`src/rtl/hazard_pkg.sv`:
```
// Shared types and widths for the pipeline hazard controller.
package hazard_pkg;
  localparam int STATE_W = 2;
  localparam int REG_W   = 5;
  localparam int STAT_W  = 16;

  typedef enum logic [STATE_W-1:0] {
    RUN     = 2'd0,
    MC_WAIT = 2'd1,
    FLUSH   = 2'd2
  } state_t;
endpackage

```
`src/rtl/mc_timer.sv`:
```
// Saturating up-counter for the multi-cycle wait; tc marks the forced-release count.
module mc_timer
  import hazard_pkg::*;
#(
  parameter int CNT_W  = 8,
  parameter int TC_VAL = 254
) (
  input  logic clk,
  input  logic rst,
  input  logic clr,
  input  logic en,
  output logic tc
);
  logic [CNT_W-1:0] count;

  always_ff @(posedge clk or posedge rst) begin
    if (rst)
      count <= '0;
    else if (clr)
      count <= '0;
    else if (en && (count != {CNT_W{1'b1}}))
      count <= count + 1'b1;
  end

  assign tc = (count == CNT_W'(TC_VAL));
endmodule

```
`src/rtl/pipeline_hazard_ctrl.sv`:
```
// Hazard/sequencing controller for the IF/ID and ID/EX registers and the PC.
// Define HAZARD_STATS_EN to add the StallCount/FlushCount statistics ports.
//
// state   | meaning
// RUN     | normal issue; branch, multi-cycle, load-use and jump events handled here
// MC_WAIT | pipeline frozen while the multi-cycle unit works (timeout guarded)
// FLUSH   | extra flush cycles after a taken branch
module pipeline_hazard_ctrl
  import hazard_pkg::*;
#(
  parameter int FLUSH_CYCLES = 1,
  parameter int MC_TIMEOUT   = 255,
  parameter int CNT_W        = 8
) (
  input  logic             Clk,
  input  logic             Rst,
  input  logic             LoadEX,
  input  logic [REG_W-1:0] LoadRtEX,
  input  logic [REG_W-1:0] RsID,
  input  logic [REG_W-1:0] RtID,
  input  logic             RtUsedID,
  input  logic             JumpID,
  input  logic             BranchTakenEX,
  input  logic             McStart,
  input  logic             McDone,
  output logic             PCWrite,
  output logic             IFIDWrite,
  output logic             IFIDFlush,
  output logic             IDEXBubble,
  output logic             IDEXHold,
  output logic             McBusy,
  output logic             McTimeout,
`ifdef HAZARD_STATS_EN
  output logic [STAT_W-1:0] StallCount,
  output logic [STAT_W-1:0] FlushCount,
`endif
  output logic [STATE_W-1:0] StateOut
);
  localparam logic [3:0] FLUSH_INIT = 4'(FLUSH_CYCLES);

  state_t     state, next_state;
  logic [3:0] fcnt, next_fcnt;
  logic       mc_timeout, set_timeout;
  logic       tc, load_use, mc_release;
  logic       pc_write, ifid_write, ifid_flush, idex_bubble, idex_hold, mc_busy;

  assign load_use = LoadEX && (LoadRtEX != '0) &&
                    ((LoadRtEX == RsID) || (RtUsedID && (LoadRtEX == RtID)));
  assign mc_release  = McDone || tc;
  assign set_timeout = (state == MC_WAIT) && tc && !McDone;

  mc_timer #(.CNT_W(CNT_W), .TC_VAL(MC_TIMEOUT - 1)) u_mc_timer (
    .clk (Clk),
    .rst (Rst),
    .clr (state != MC_WAIT),
    .en  (state == MC_WAIT),
    .tc  (tc)
  );

  always_ff @(posedge Clk or posedge Rst) begin
    if (Rst) begin
      state      <= RUN;
      fcnt       <= '0;
      mc_timeout <= 1'b0;
    end else begin
      state <= next_state;
      fcnt  <= next_fcnt;
      if (set_timeout)
        mc_timeout <= 1'b1;
    end
  end

  always_comb begin
    next_state = state;
    next_fcnt  = fcnt;
    case (state)
      RUN: begin
        if (BranchTakenEX) begin
          if (FLUSH_CYCLES > 0) begin
            next_state = FLUSH;
            next_fcnt  = FLUSH_INIT;
          end
        end else if (McStart && !McDone) begin
          next_state = MC_WAIT;
        end
      end
      MC_WAIT: if (mc_release) next_state = RUN;
      FLUSH: begin
        if (BranchTakenEX) begin
          next_fcnt = FLUSH_INIT;
        end else begin
          next_fcnt = fcnt - 1'b1;
          if (fcnt <= 4'd1)
            next_state = RUN;
        end
      end
      default: next_state = RUN;
    endcase
  end

  always_comb begin
    pc_write    = 1'b1;
    ifid_write  = 1'b1;
    ifid_flush  = 1'b0;
    idex_bubble = 1'b0;
    idex_hold   = 1'b0;
    mc_busy     = 1'b0;
    case (state)
      RUN: begin
        if (BranchTakenEX) begin
          ifid_flush  = 1'b1;
          idex_bubble = 1'b1;
        end else if (McStart && !McDone) begin
          pc_write   = 1'b0;
          ifid_write = 1'b0;
          idex_hold  = 1'b1;
          mc_busy    = 1'b1;
        end else if (McStart) begin
          // op finished in its start cycle: nothing to stall
          pc_write = 1'b1;
        end else if (load_use) begin
          pc_write    = 1'b0;
          ifid_write  = 1'b0;
          idex_bubble = 1'b1;
        end else if (JumpID) begin
          ifid_flush = 1'b1;
        end
      end
      MC_WAIT: begin
        if (!mc_release) begin
          pc_write   = 1'b0;
          ifid_write = 1'b0;
          idex_hold  = 1'b1;
          mc_busy    = 1'b1;
        end
      end
      FLUSH: begin
        ifid_flush  = 1'b1;
        idex_bubble = 1'b1;
      end
      default: ;
    endcase
  end

  // reset overrides the Mealy outputs: freeze the PC and bubble ID/EX
  assign PCWrite    = !Rst && pc_write;
  assign IFIDWrite  = !Rst && ifid_write;
  assign IFIDFlush  = !Rst && ifid_flush;
  assign IDEXBubble = Rst || idex_bubble;
  assign IDEXHold   = !Rst && idex_hold;
  assign McBusy     = !Rst && mc_busy;
  assign McTimeout  = mc_timeout;
  assign StateOut   = state;

`ifdef HAZARD_STATS_EN
  always_ff @(posedge Clk or posedge Rst) begin
    if (Rst) begin
      StallCount <= '0;
      FlushCount <= '0;
    end else begin
      if (!PCWrite && (StallCount != {STAT_W{1'b1}}))
        StallCount <= StallCount + 1'b1;
      if (IFIDFlush && (FlushCount != {STAT_W{1'b1}}))
        FlushCount <= FlushCount + 1'b1;
    end
  end
`endif
endmodule

```
`config.mk`:
```
export PLATFORM = ihp-sg13g2
export DESIGN_NAME = pipeline_hazard_ctrl
export DESIGN_NICKNAME = d
export VERILOG_FILES = /design/src/rtl/hazard_pkg.sv /design/src/rtl/mc_timer.sv /design/src/rtl/pipeline_hazard_ctrl.sv
export SDC_FILE = /design/constraint.sdc
export NUM_CORES = 1
export LEC_CHECK = 0
export ABC_CLOCK_PERIOD_IN_PS = 1300
export BUFFER_PORTS_ARGS = -buffer_cell sg13g2_buf_2
export CAP_MARGIN = 10
export CORE_MARGIN = 22
export CORE_UTILIZATION = 35
export CTS_BUF_LIST = sg13g2_buf_8
export CTS_CLUSTER_DIAMETER = 200
export DETAILED_ROUTE_END_ITERATION = 10
export GPL_ROUTABILITY_DRIVEN = 0
export PLACE_DENSITY = 0.65
export SLEW_MARGIN = 20
export SYNTH_ARGS = -nofsm -noshare
export SYNTH_HDL_FRONTEND = slang
export SYNTH_SLANG_ARGS = --single-unit
```
`constraint.sdc`:
```
create_clock -name Clk -period 1.3 [get_ports Clk]
set_input_delay 0.065 -clock Clk [delete_from_list [all_inputs] [get_ports Clk]]
set_output_delay 0.065 -clock Clk [all_outputs]
set_load 0.005 [all_outputs]
```
`ihp-sg13g2_excerpts/config.mk`:
```
# From ihp-sg13g2/config.mk (excerpt)
# The design's config.mk overrides what is set with ?=.
export DONT_USE_CELLS += \
sg13g2_lgcp_1 \
sg13g2_sighold \
sg13g2_slgcp_1 \
sg13g2_dfrbp_2
export IO_PLACER_V ?= Metal2
export IO_PLACER_H ?= Metal3
export MIN_ROUTING_LAYER    ?= Metal2
export MAX_ROUTING_LAYER    ?= Metal5
```
`ihp-sg13g2_excerpts/tech.lef`:
```
# From ihp-sg13g2/lef/sg13g2_tech.lef (excerpt)
LAYER Metal1
  TYPE ROUTING ;
  DIRECTION HORIZONTAL ;
  PITCH 0.42 ;
  WIDTH 0.16 ;
END Metal1
LAYER Metal2
  TYPE ROUTING ;
  DIRECTION VERTICAL ;
  PITCH 0.48 ;
  WIDTH 0.20 ;
END Metal2
LAYER Metal3
  TYPE ROUTING ;
  DIRECTION HORIZONTAL ;
  PITCH 0.42 ;
  WIDTH 0.20 ;
END Metal3
LAYER Metal4
  TYPE ROUTING ;
  DIRECTION VERTICAL ;
  PITCH 0.48 ;
  WIDTH 0.20 ;
END Metal4
LAYER Metal5
  TYPE ROUTING ;
  DIRECTION HORIZONTAL ;
  PITCH 0.42 ;
  WIDTH 0.20 ;
END Metal5
# From ihp-sg13g2/lef/sg13g2_stdcell.lef (excerpt)
SITE CoreSite
  CLASS CORE ;
  SIZE 0.48 BY 3.78 ;
END CoreSite
```
`ihp-sg13g2_excerpts/setRC.tcl`:
```
# From ihp-sg13g2/setRC.tcl (excerpt)
# Resistance in kohm and capacitance in pF, per um of wire. Final timing uses extracted values instead.
set_layer_rc -layer Metal2 -resistance 2.53519E-03 -capacitance 1.69121E-04
set_layer_rc -layer Metal3 -resistance 1.54329E-03 -capacitance 1.82832E-04
set_layer_rc -layer Metal4 -resistance 6.31424E-04 -capacitance 1.66454E-04
set_layer_rc -layer Metal5 -resistance 6.84051E-04 -capacitance 8.57431E-05
set_wire_rc -signal -resistance 2.07259E-03 -capacitance 1.73072E-04
set_wire_rc -clock -resistance 2.48603E-03 -capacitance 1.44812E-04
```
`ihp-sg13g2_excerpts/cells.lib`:
```
/* Excerpt of the cell library that the flow read, with its values unchanged. It holds, for a
   selection of cell families, the type with the most instances after synthesis of the first run.
   Some cells of the worst setup path after layout of the first run are included. Some of that
   path's arcs have their delay table, in full. Further tables are examples, with their first few
   index points only. Everything else is left out. */
/* ihp-sg13g2/lib/sg13g2_stdcell_typ_1p20V_25C.lib */
library (sg13g2_stdcell_typ_1p20V_25C) {
  delay_model : table_lookup;
  capacitive_load_unit (1,pf);
  leakage_power_unit : "1pW";
  time_unit : "1ns";
  voltage_unit : "1V";
  nom_temperature : 25;
  nom_voltage : 1.2;
  operating_conditions (sg13g2_stdcell_typ_1p20V_25C) {
    process : 1;
    temperature : 25;
    voltage : 1.2;
  }
  power_lut_template (POWER_7x7ds1) {
    variable_1 : input_transition_time;
    variable_2 : total_output_net_capacitance;
  }
  lu_table_template (TIMING_DELAY_7x7ds1) {
    variable_1 : input_net_transition;
    variable_2 : total_output_net_capacitance;
  }
  power_lut_template (passive_POWER_7x1ds1) {
    variable_1 : input_transition_time;
  }
  cell (sg13g2_and4_1) {
    area : 14.5152;
    pin (X) {
      direction : "output";
      function : "(A*B*C*D)";
      timing () {
        related_pin : "B";
        timing_sense : positive_unate;
        timing_type : combinational;
        cell_rise (TIMING_DELAY_7x7ds1) {
          index_1 ("0.0186, 0.0966, 0.174, 0.3294, 0.6408, 1.263, 2.5074");
          index_2 ("0.001, 0.0234, 0.039, 0.0648, 0.108, 0.18, 0.3");
          values ( \
            "0.127583, 0.210797, 0.255763, 0.328406, 0.44857, 0.647727, 0.979931", \
            "0.157046, 0.240545, 0.285983, 0.35858, 0.478557, 0.678141, 1.0117", \
            "0.18056, 0.26552, 0.311143, 0.383898, 0.504006, 0.703886, 1.036", \
            "0.217087, 0.304998, 0.350972, 0.42413, 0.544678, 0.744496, 1.07682", \
            "0.270831, 0.3647, 0.411112, 0.48413, 0.604255, 0.804193, 1.13718", \
            "0.345623, 0.453648, 0.501508, 0.574126, 0.69408, 0.894551, 1.22651", \
            "0.453219, 0.583462, 0.636456, 0.712449, 0.833553, 1.03429, 1.36555" \
          );
        }
      }
    }
    pin (A) {
      direction : "input";
      capacitance : 0.00236977;
    }
    pin (B) {
      direction : "input";
      capacitance : 0.00249579;
    }
    pin (C) {
      direction : "input";
      capacitance : 0.00249119;
    }
    pin (D) {
      direction : "input";
      capacitance : 0.00249915;
    }
  }
  cell (sg13g2_dfrbpq_1) {
    area : 48.9888;
    cell_leakage_power : 510.516;
    pin (Q) {
      direction : "output";
      function : "IQ";
    }
    pin (CLK) {
      direction : "input";
      capacitance : 0.00276968;
      internal_power () {
        rise_power (passive_POWER_7x1ds1) {
          index_1 ("0.0186, 0.0966, 0.174");
          values ( \
            "0.0110468, 0.0106605, 0.0106869" \
          );
        }
      }
    }
    pin (D) {
      direction : "input";
      capacitance : 0.00141962;
    }
    pin (RESET_B) {
      direction : "input";
      capacitance : 0.00508666;
    }
    ff (IQ,IQN) {
      clear : "RESET_B'";
      clocked_on : "CLK";
      next_state : "D";
    }
  }
  cell (sg13g2_nor3_2) {
    area : 16.3296;
    pin (Y) {
      direction : "output";
      function : "!(A+B+C)";
      timing () {
        related_pin : "C";
        timing_sense : negative_unate;
        timing_type : combinational;
        cell_fall (TIMING_DELAY_7x7ds1) {
          index_1 ("0.0186, 0.0966, 0.174, 0.3294, 0.6408, 1.263, 2.5074");
          index_2 ("0.001, 0.0468, 0.078, 0.1296, 0.216, 0.36, 0.6");
          values ( \
            "0.0219158, 0.0750388, 0.109612, 0.166759, 0.262387, 0.421814, 0.687382", \
            "0.0433905, 0.121461, 0.158881, 0.217158, 0.312757, 0.472176, 0.737876", \
            "0.0543906, 0.156197, 0.200116, 0.263631, 0.361862, 0.52141, 0.786924", \
            "0.0677191, 0.208145, 0.264289, 0.341338, 0.451942, 0.617763, 0.884254", \
            "0.0840272, 0.283749, 0.360884, 0.462441, 0.600295, 0.792951, 1.07718", \
            "0.100625, 0.386853, 0.497984, 0.638178, 0.825801, 1.07197, 1.41163", \
            "0.110892, 0.514108, 0.677646, 0.884244, 1.14497, 1.48558, 1.93061" \
          );
        }
      }
    }
    pin (A) {
      direction : "input";
      capacitance : 0.00575969;
    }
    pin (B) {
      direction : "input";
      capacitance : 0.0057518;
    }
    pin (C) {
      direction : "input";
      capacitance : 0.00557185;
    }
  }
  cell (sg13g2_o21ai_1) {
    area : 9.072;
    cell_leakage_power : 126.64;
    pin (Y) {
      direction : "output";
      function : "!((A1+A2)*B1)";
    }
    pin (A1) {
      direction : "input";
      capacitance : 0.00337155;
    }
    pin (A2) {
      direction : "input";
      capacitance : 0.0033406;
    }
    pin (B1) {
      direction : "input";
      capacitance : 0.00320963;
    }
  }
  cell (sg13g2_xor2_1) {
    area : 14.5152;
    cell_leakage_power : 184.817;
    pin (X) {
      direction : "output";
      function : "(A^B)";
      internal_power () {
        related_pin : "B";
        rise_power (POWER_7x7ds1) {
          index_1 ("0.0186, 0.0966, 0.174");
          index_2 ("0.001, 0.0234");
          values ( \
            "0.00742155, 0.00698425", \
            "0.00669373, 0.00663575", \
            "0.00653117, 0.00655329" \
          );
        }
      }
    }
    pin (A) {
      direction : "input";
      capacitance : 0.00574527;
    }
    pin (B) {
      direction : "input";
      capacitance : 0.00513561;
    }
  }
}
```
Use of the excerpt's cells after synthesis of the first run
Cells by type: dfrbpq_1 (count 15, area of all instances 734.8 sq um); o21ai_1 (count 12, area of all instances 108.9 sq um); xor2_1 (count 10, area of all instances 145.2 sq um); nor3_2 (count 1, area of all instances 16.3 sq um); and4_1 (count 1, area of all instances 14.5 sq um); types not in the excerpt (17) (count 65, area of all instances 580.5 sq um); all cells (count 104, area of all instances 1600.2 sq um).

Cell delays on the worst setup path of the routed design of the first run
With extracted wires. A load is pins plus wire; the timer also models wire resistance, so a delay can differ from the table's value at that load.

Path kind: flip-flop to output port. Clock arrival at the launching flip-flop: 0.1326 ns.

Arc by arc: dfrbpq_1 (pins CLK -> Q, edge in and out rise -> rise, input wire delay 0.0000 ns, input slew 0.0218 ns, fanout 5, output load 0.0223 pF, arc delay 0.2198 ns); and4_1 (pins B -> X, edge in and out rise -> rise, input wire delay 0.0001 ns, input slew 0.0974 ns, fanout 3, output load 0.0110 pF, arc delay 0.1946 ns); nand4_1 (pins A -> Y, edge in and out rise -> fall, input wire delay 0.0001 ns, input slew 0.0680 ns, fanout 2, output load 0.0071 pF, arc delay 0.1237 ns); a22oi_1 (pins B2 -> Y, edge in and out fall -> rise, input wire delay 0.0001 ns, input slew 0.1158 ns, fanout 1, output load 0.0069 pF, arc delay 0.1187 ns); nor3_2 (pins C -> Y, edge in and out rise -> fall, input wire delay 0.0001 ns, input slew 0.0997 ns, fanout 3, output load 0.0135 pF, arc delay 0.0653 ns); nor3_2 (pins B -> Y, edge in and out fall -> rise, input wire delay 0.0002 ns, input slew 0.0571 ns, fanout 2, output load 0.0095 pF, arc delay 0.1150 ns); buf_2 (pins A -> X, edge in and out rise -> rise, input wire delay 0.0001 ns, input slew 0.0971 ns, fanout 1, output load 0.0113 pF, arc delay 0.1096 ns).

Data arrival time: 1.0801 ns. Data required time: 1.2350 ns. Path slack: 0.1549 ns.

==> results.sh, run 1 <==
export IMPL_clkSinkCount=15
export IMPL_rsz0062_at_grt="false"
export IMPL_grt_pass1_wl_um=5070
export IMPL_wl_um=3380
export IMPL_postLayoutCellArea_mm2=0.00202
export IMPL_worst_pin_slew_ps=215
export IMPL_synth_ff_type="dfrbpq_1"
export IMPL_hold_path_startpoint="McDone"
export IMPL_viasPerCell=5.54
export IMPL_tap_cells=0
export IMPL_r2r_end="u_mc_timer.count[5]"
export IMPL_timing_final_crit_share=0.881
export IMPL_netlist_top_cell_by_area="dfrbpq_1"
export IMPL_slew_limit_headroom=0.914
export IMPL_root_buffer="buf_8"
export IMPL_n_antenna_cell=0
export IMPL_io_buffers=31
export IMPL_fillers=269
export IMPL_vias=787
export IMPL_layout_commonest_cell="buf_2"
export IMPL_finalHoldWorstSlack_ps=87.4
export IMPL_placed_area_mm2=0.00188
export IMPL_min_to="StateOut[0]"
export IMPL_avgSynthCellArea_um2=15.4
export IMPL_ctsHoldBuffers=0
export IMPL_drv_slew=0
export IMPL_p_per_area_mw_per_mm2=700
export IMPL_drt_iter0_markers=49
export IMPL_fanout_violations=0
export IMPL_postRouteAntennaNets=0
export IMPL_report_final_setup_viol=0
export IMPL_syn_cell_area_mm2=0.00160
export IMPL_start_util=0.371
export IMPL_worstReg2RegStart="u_mc_timer.count[1]"
export IMPL_cp_max_fo=5
export IMPL_track_usage=0.0384
export IMPL_syn_to_final_growth_pct=26.2
export IMPL_routedWlPerCell_um=23.8
export IMPL_clk_path_buf_depth=2
export IMPL_drive_above_1_share=0.268
export IMPL_hold_depth=2
export IMPL_crit_arrival_ps=1080
export IMPL_ys_ff_latch=15
export IMPL_synth_distinct_cells=22
export IMPL_grt_pass1_vias=819
export IMPL_numCtsBuffers=5
export IMPL_mostFrequentLayoutCells="buf_2, dfrbpq_1, o21ai_1"
export IMPL_setup_tns_ps=0
export IMPL_worstPathRequired_ps=1240
export IMPL_endpoint_kind="primary output"
export IMPL_htree_levels=2
export IMPL_synth_area_top_cells="dfrbpq_1, xor2_1, o21ai_1, a21oi_1, nor3_1"
export IMPL_hold_viol=0
export IMPL_hold_class="primary input to flip-flop"
export IMPL_path_class="flip-flop to primary output"
export IMPL_maxCapViolations=0
export IMPL_rows=17
export IMPL_place_hpwl_um=2850
export IMPL_layout_nets=166
export IMPL_path_clk_slew_ps=20
export IMPL_fmax_ghz=0.873
export IMPL_design_core_area_mm2=0.00432
export IMPL_grt_overflow_total=0
export IMPL_outcome="completed"
export IMPL_yosysSeqAreaShare=0.459
export IMPL_reg2reg_depth=5
export IMPL_antenna_found_initial=0
export IMPL_die_area_mm2=0.0125
export IMPL_drcViolationCount=0
export IMPL_synth_top_cell_area_share=0.459
export IMPL_post_route_min_period_ps=1150
export IMPL_power_leakage_uw=0.153
export IMPL_reg2reg_slack_ps=320
export IMPL_clock_latency_ps=130
export IMPL_ioPinCount=32
export IMPL_cts_tree="done"
export IMPL_first_pass_iters=4
export IMPL_die_w_um=112
export IMPL_finClkSkew_ps=1.64
export IMPL_grt_start_max_net_pins=9
export IMPL_critPathLaunchType="flip-flop"
export IMPL_synth_fp_nets=127
export IMPL_startpoint="u_mc_timer.count[5]"
export IMPL_syn_inst=104
export IMPL_dieHeight_um=112
export IMPL_yosys_warnings=1
export IMPL_ir_worst_vdd_uv=5510
==> layout make-up <==
| class | instances | area [um2] | share of cell area |
|---|---|---|---|
| multi-input combinational | 81 | 824 | 0.408 |
| sequential | 15 | 735 | 0.364 |
| timing repair buffer | 35 | 310 | 0.154 |
| clock buffer | 5 | 118 | 0.0584 |
| inverter | 5 | 27.2 | 0.0135 |
| clock inverter | 1 | 5.44 | 0.00270 |
==> cell families (layout without fill, tap and decap cells) <==
kind of cell           after synthesis  after routing  share of synthesized area
AO/OA/AOI/OAI                       21             21                      0.121
AND/OR/NAND/NOR                     48             48                      0.280
flip-flops                          15             15                      0.459
buffers and inverters                8             46                     0.0306
XOR/XNOR                            12             12                      0.109
==> state kept, by name (all words and copies together), names as in the netlist <==
register	count
u_mc_timer.count	8
fcnt	4
StateOut	2
McTimeout	1
==> cells in the mapped netlist, drive strengths merged (3+ instances only) <==
cell and n:
dfrbpq 15, o21ai 12, xor2 10, nor2 8, nor3 8, a21oi 7, and2 6, inv 5
nand2 5, nor2b 5, buf 3, nand4 3, nor4 3
==> worst max path at each step <==
stage / endpoint / slack (ps) / cells after the start
final: IFIDWrite / 150 / 6
after CTS: IFIDWrite / 50 / 6
after detailed placement: IFIDWrite / 200 / 6
after global routing: IFIDWrite / 30 / 6
after floorplan: PCWrite / 310 / 6
after global placement: IFIDWrite / 230 / 6
==> critical path: stages (launching register included) <==
cell and delay, ps:
dfrbpq_1 220, and4_1 190, nand4_1 120, a22oi_1 120, nor3_2 70, nor3_2 110, buf_2 110
==> stage by stage <==
| step | std cells | setup WS [ps] | power [uW] | util |
|---|---|---|---|---|
| global route | 142 | 30.1 | 1470 | 0.468 |
| detailed placement | 135 | 195 | 1010 | 0.436 |
| CTS | 141 | 46.0 | 1430 | 0.464 |
| global placement | 135 | 231 | 1000 | 0.436 |
| finish | 142 | 155 | 1410 | 0.468 |
| floorplan | 104 | 313 | 917 | - |
==> per-layer routing <==
metal | wire (um) | GRT usage | share of wire | vias up
Metal5 | 0 | 0 | 0 | -
Metal4 | 4 | 0 | 0.0012 | 0
Metal3 | 1840 | 0.0735 | 0.54 | 2
Metal2 | 1540 | 0.0804 | 0.46 | 336
Metal1 | - | - | - | 449
==> timing repair <==
item | 4_1_cts | 5_1_grt
setup buffers | 0 | 1
endpoints found under the setup margin | 0 | 2
resized for setup | 0 | 1
==> report_power, final <==
part           switching, uW  internal, uW  total [uW]
logic                    111           121         232
registers               48.2           725         773
clock network            124           284         409
total                    284          1130        1410
(Power assumes the default switching activity.)
==> run 2, diff against run 1 <==
--- a/config.mk
+++ b/config.mk
@@ -9,12 +9,13 @@
 export BUFFER_PORTS_ARGS = -buffer_cell sg13g2_buf_2
 export CAP_MARGIN = 10
 export CORE_MARGIN = 22
-export CORE_UTILIZATION = 35
+export CORE_UTILIZATION = 40
 export CTS_BUF_LIST = sg13g2_buf_8
 export CTS_CLUSTER_DIAMETER = 200
+export CTS_CLUSTER_SIZE = 5
 export DETAILED_ROUTE_END_ITERATION = 10
 export GPL_ROUTABILITY_DRIVEN = 0
-export PLACE_DENSITY = 0.65
+export PLACE_DENSITY = 0.72
 export SLEW_MARGIN = 20
 export SYNTH_ARGS = -nofsm -noshare
 export SYNTH_HDL_FRONTEND = slang
==> run 2 against run 1 <==
Non-clock buffer count grew 1. Global-route usage increased by 0.70 points. Clock-buffer cell count did not move. Fmax fell by 3.6%. Clock skew about the same. Core utilization is 6.5 points higher. Combinational power is 2% higher. Clock power rose by 1%. First-iteration DRC count is 4.1% higher. Critical path type unchanged. Largest cell class unchanged.
==> results.sh, run 2 (synthesis results as in run 1) <==
export IMPL_final_core_util=0.533
export IMPL_startpoint="u_mc_timer.count[4]"
export IMPL_worstReg2RegStart="u_mc_timer.count[1]"
export IMPL_numCtsBuffers=5
export IMPL_die_w_um=107
export IMPL_reg2reg_depth=5
export IMPL_grt_start_max_net_pins=9
export IMPL_min_to="StateOut[0]"
export IMPL_p_clk_frac=0.292
export IMPL_clk_path_buf_depth=2
export IMPL_timing_final_crit_share=0.914
export IMPL_outcome="completed"
export IMPL_routedWlPerCell_um=24.3
export IMPL_finClkSkew_ps=1.97
export IMPL_postLayoutCellArea_mm2=0.00203
export IMPL_placed_area_mm2=0.00188
export IMPL_fanout_violations=0
export IMPL_hold_viol=0
export IMPL_io_buffers=31
export IMPL_r2r_end="u_mc_timer.count[5]"
export IMPL_path_class="flip-flop to primary output"
export IMPL_p_sw_uw=292
export IMPL_p_seq_frac=0.542
export IMPL_post_route_min_period_ps=1190
export IMPL_hold_path_startpoint="McDone"
export IMPL_grt_pass1_vias=852
export IMPL_worst_pin_slew_ps=221
export IMPL_root_buffer="buf_8"
export IMPL_hold_class="primary input to flip-flop"
export IMPL_maxCapViolations=0
export IMPL_grt_overflow_total=0
export IMPL_fmax_ghz=0.842
export IMPL_antenna_found_initial=0
export IMPL_reg2reg_slack_ps=280
export IMPL_ctsHoldBuffers=0
export IMPL_grt_pass1_wl_um=5380
export IMPL_cp_max_fo=5
export IMPL_rsz0062_at_grt="false"
export IMPL_multi_input_area_um2=824
export IMPL_wl_um=3480
export IMPL_layout_nets=167
export IMPL_rows=16
export IMPL_htree_levels=2
export IMPL_track_usage=0.0454
export IMPL_switching_share=0.205
export IMPL_regArea_um2=735
export IMPL_mostFrequentLayoutCells="buf_2, dfrbpq_1, o21ai_1"
export IMPL_dieHeight_um=107
export IMPL_endpoint_kind="primary output"
export IMPL_regMostFlops="u_mc_timer.count"
export IMPL_drt_iter0_markers=51
export IMPL_power_leakage_uw=0.123
export IMPL_ioPinCount=32
export IMPL_pwr_share_comb=0.166
export IMPL_report_final_setup_viol=0
export IMPL_slew_limit_headroom=0.912
export IMPL_postRouteAntennaNets=0
export IMPL_critPathLaunchType="flip-flop"
export IMPL_clkSinkCount=15
export IMPL_drcViolationCount=0
export IMPL_n_antenna_cell=0
export IMPL_design_core_area_mm2=0.00380
export IMPL_crit_arrival_ps=1120
export IMPL_drv_slew=0
export IMPL_worstPathRequired_ps=1240
export IMPL_cts_tree="done"
export IMPL_p_per_area_mw_per_mm2=702
export IMPL_largest_register_ffs=8
export IMPL_hold_depth=2
export IMPL_clock_latency_ps=140
export IMPL_fillers=219
export IMPL_vias=840
export IMPL_path_clk_slew_ps=20
export IMPL_power_internal_uw=1130
export IMPL_setup_tns_ps=0
export IMPL_die_area_mm2=0.0115
export IMPL_place_hpwl_um=2880
export IMPL_viasPerCell=5.87
export IMPL_layout_commonest_cell="buf_2"
export IMPL_syn_to_final_growth_pct=26.6
export IMPL_tap_cells=0
export IMPL_start_util=0.421
export IMPL_ir_worst_vdd_uv=8100
export IMPL_drive_above_1_share=0.266
export IMPL_first_pass_iters=4
## run 2: how the worst max path moves through the flow
| stage | slack (ps) | cells after the start | end |
|---|---|---|---|
| 6_report | 110 | 6 | IFIDWrite |
| 5_1_grt | 6 | 6 | PCWrite |
| 4_1_cts | 10 | 6 | IFIDWrite |
| 3_5_place_dp | 140 | 6 | IFIDWrite |
| 3_3_place_gp | 240 | 6 | PCWrite |
| 2_1_floorplan | 310 | 6 | PCWrite |
## run 2: worst max-delay path: stages, from the launching register on
cell and delay (ps):
dfrbpq_1 220, and4_1 190, nand4_1 160, a22oi_1 130
nor3_2 70, nor3_2 110, buf_2 100
## run 2: final cells by class
type                    instances  area share
inverters                       5      0.0134
repair buffers                 36       0.157
clock buffers                   5      0.0582
clock inverters                 1     0.00269
flip-flops and latches         15       0.363
multi-input cells              81       0.406
## run 2: through the flow
stage	hold slack (ps)	std cells	total power, uW	setup slack, ps
floorplan	129	104	917	313
global placement	214	135	1000	243
detailed placement	219	135	1010	144
CTS	73.0	141	1430	13.2
global route	79.7	143	1490	5.82
finish	79.0	143	1420	112
## run 2: timing repair
action                     in CTS  in global routing
pin swaps                       1                  2
gates resized for setup         0                  1
setup endpoints to repair       2                  4
setup buffers                   0                  2
cloned                          0                  0
## run 2: power groups by stage
stage                     Combinational [uW]  Sequential (uW)  Clock [uW]
final                                    236              771         415
after global routing                     262              783         444
after CTS                                237              772         422
after detailed placement                 236              776           0
after global placement                   226              774           0
after floorplan                          153              764           0
## run 2: metal layers
metal,up-vias,routed length [um],track usage
Metal3,25,1580,0.0731
Metal2,364,1800,0.114
Metal1,451,-,-
Metal4,0,97,0
Metal5,-,0,0
==> run 3, diff against run 2 <==
--- a/config.mk
+++ b/config.mk
@@ -8,14 +8,14 @@
 export ABC_CLOCK_PERIOD_IN_PS = 1300
 export BUFFER_PORTS_ARGS = -buffer_cell sg13g2_buf_2
 export CAP_MARGIN = 10
-export CORE_MARGIN = 22
-export CORE_UTILIZATION = 40
+export CORE_AREA = 25 25 88 91
 export CTS_BUF_LIST = sg13g2_buf_8
 export CTS_CLUSTER_DIAMETER = 200
 export CTS_CLUSTER_SIZE = 5
 export DETAILED_ROUTE_END_ITERATION = 10
+export DIE_AREA = 0 0 113 116
 export GPL_ROUTABILITY_DRIVEN = 0
-export PLACE_DENSITY = 0.72
+export PLACE_DENSITY = 0.73
 export SLEW_MARGIN = 20
 export SYNTH_ARGS = -nofsm -noshare
 export SYNTH_HDL_FRONTEND = slang
==> run 3 against run 2 <==
Clock skew decreased by 0.70 ps. Worst setup slack improved by 25 ps. Clock-buffer cell count unchanged. Die area increased by 14%. Register-to-register slack about the same. Fmax increased by 2.2%. Largest power group unchanged. Critical path depth unchanged. Largest cell class unchanged. Sequential power about the same. Sequential cell count unchanged. Sequential share of layout area increased by 0.26 points. Critical path type unchanged.
==> results.sh, run 3 (synthesis results as in run 1) <==
export IMPL_outcome="completed"
export IMPL_htree_levels=2
export IMPL_top_usage_layer="Metal2"
export IMPL_rsz0062_at_grt="false"
export IMPL_viasPerCell=5.84
export IMPL_endpoint_kind="primary output"
export IMPL_critPathLaunchType="flip-flop"
export IMPL_dp_cells=135
export IMPL_reg2reg_slack_ps=290
export IMPL_routedWlPerCell_um=25.9
export IMPL_vias=824
export IMPL_cp_max_fo=5
export IMPL_use_metal4=0
export IMPL_final_instance_count_excl_fill=141
export IMPL_ioPinCount=32
export IMPL_p_seq_frac=0.543
export IMPL_largest_register_ffs=8
export IMPL_cp_slowest_cell="dfrbpq_1"
export IMPL_first_pass_iters=4
export IMPL_numCtsBuffers=5
export IMPL_die_area_mm2=0.0131
export IMPL_rows=17
export IMPL_drive_above_1_share=0.270
export IMPL_clkSinkCount=15
export IMPL_r2r_end="u_mc_timer.count[5]"
export IMPL_track_usage=0.0426
export IMPL_path_clk_slew_ps=20
export IMPL_hold_path_startpoint="McDone"
export IMPL_clk_path_buf_depth=2
export IMPL_min_to="StateOut[0]"
export IMPL_cts_setup_buffers=0
export IMPL_hold_viol=0
export IMPL_wl_metal2_um=1870
export IMPL_metal3_usage=0.0708
export IMPL_antenna_found_initial=0
export IMPL_place_hpwl_um=3080
export IMPL_timing_final_crit_share=0.894
export IMPL_layout_commonest_cell="buf_2"
export IMPL_mostFrequentLayoutCells="buf_2, dfrbpq_1, o21ai_1"
export IMPL_dieHeight_um=116
export IMPL_regMostFlops="u_mc_timer.count"
export IMPL_fmax_ghz=0.860
export IMPL_post_route_min_period_ps=1160
export IMPL_fin_ws_ps=137
export IMPL_ctsHoldBuffers=0
export IMPL_grt_pass1_wl_um=5910
export IMPL_setup_tns_ps=0
export IMPL_syn_to_final_growth_pct=25.7
export IMPL_wl_metal3_um=1740
export IMPL_tap_cells=0
export IMPL_crit_arrival_ps=1100
export IMPL_start_util=0.399
export IMPL_grt_util_metal2=0.102
export IMPL_io_buffers=31
export IMPL_worstReg2RegStart="u_mc_timer.count[1]"
export IMPL_die_w_um=113
export IMPL_clock_latency_ps=140
export IMPL_pwr_share_comb=0.166
export IMPL_report_final_setup_viol=0
export IMPL_fanout_violations=0
export IMPL_layout_nets=165
export IMPL_crit_chain="and4_1, nand4_1, a22oi_1, nor3_2, nor3_2, buf_2"
export IMPL_wl_metal4_um=35
export IMPL_n_antenna_cell=0
export IMPL_wl_um=3650
export IMPL_design_core_area_mm2=0.00401
export IMPL_slew_limit_headroom=0.909
export IMPL_grt_start_max_net_pins=9
export IMPL_p_clk_frac=0.291
export IMPL_reg2reg_depth=5
export IMPL_cpPeakStageDelay_ps=220
export IMPL_ir_worst_vdd_uv=5220
export IMPL_drt_iter0_markers=76
export IMPL_drcViolationCount=0
export IMPL_p_sw_uw=289
export IMPL_root_buffer="buf_8"
export IMPL_crit_top_cell="nor3_2"
export IMPL_worst_pin_slew_ps=229
export IMPL_hold_class="primary input to flip-flop"
export IMPL_postRouteAntennaNets=0
export IMPL_grt_overflow_total=0
export IMPL_dp_slack_ps=212
export IMPL_grt_pass1_vias=893
export IMPL_hold_depth=2
export IMPL_worstPathRequired_ps=1240
export IMPL_maxCapViolations=0
export IMPL_p_per_area_mw_per_mm2=705
export IMPL_cts_tree="done"
export IMPL_final_core_util=0.502
export IMPL_switching_share=0.204
export IMPL_drv_slew=0
export IMPL_finClkSkew_ps=1.27
export IMPL_power_leakage_uw=0.133
export IMPL_path_class="flip-flop to primary output"
export IMPL_power_internal_uw=1130
-- run 3: cell types whose count changed in the layout (fill, tap and decap cells not counted), sizes merged --
cell,previous run,this run
buf,41,39
-- run 3: final cells by class --
type / count / area (um2)
Fill cell: 245 / 2000
Multi-Input combinational cell: 81 / 824
Sequential cell: 15 / 735
Timing Repair Buffer: 34 / 303
Clock buffer: 5 / 118
Inverter: 5 / 27.2
Clock inverter: 1 / 5.44
-- run 3: routing by layer --
layer,up-vias,share of wire
Metal5,-,0
Metal2,361,0.51
Metal1,449,-
Metal3,14,0.48
Metal4,0,0.0096
-- run 3: worst max-delay path by stage --
stage / from / endpoint / slack (ps) / depth (start not counted)
after floorplan: u_mc_timer.count[5] / PCWrite / 310 / 6
after global placement: u_mc_timer.count[5] / PCWrite / 250 / 6
after detailed placement: u_mc_timer.count[5] / IFIDWrite / 210 / 6
after CTS: u_mc_timer.count[5] / IFIDWrite / 50 / 6
after global routing: u_mc_timer.count[5] / IFIDWrite / 10 / 6
final: u_mc_timer.count[5] / IFIDWrite / 140 / 6
-- run 3: power groups by stage --
stage               Clock (uW)  Sequential, uW  Combinational [uW]
finish                     413             771                 236
global route               444             782                 268
CTS                        418             773                 238
detailed placement           0             775                 237
global placement             0             776                 229
floorplan                    0             764                 153
-- run 3: repair_timing --
action | CTS | global route
endpoints found under the hold margin | 0 | 0
endpoints found under the setup margin | 0 | 2
gates resized for setup | 0 | 1
-- run 3: critical path, delay by kind of cell, from the launching register on --
kind / cells / cell delay, ps
buffers and inverters: 1 / 100
DFF: 1 / 220
AOI/OAI and AO/OA: 1 / 120
and+or+nand+nor: 4 / 520
-- run 3: through the flow --
step / hold slack (ps) / cell area [um2] / total power [uW]
5_1_grt: 72.0 / 2010 / 1490
3_3_place_gp: 209 / 1880 / 1000
4_1_cts: 66.4 / 2000 / 1430
2_1_floorplan: 129 / 1600 / 917
6_report: 75.3 / 2010 / 1420
3_5_place_dp: 212 / 1880 / 1010
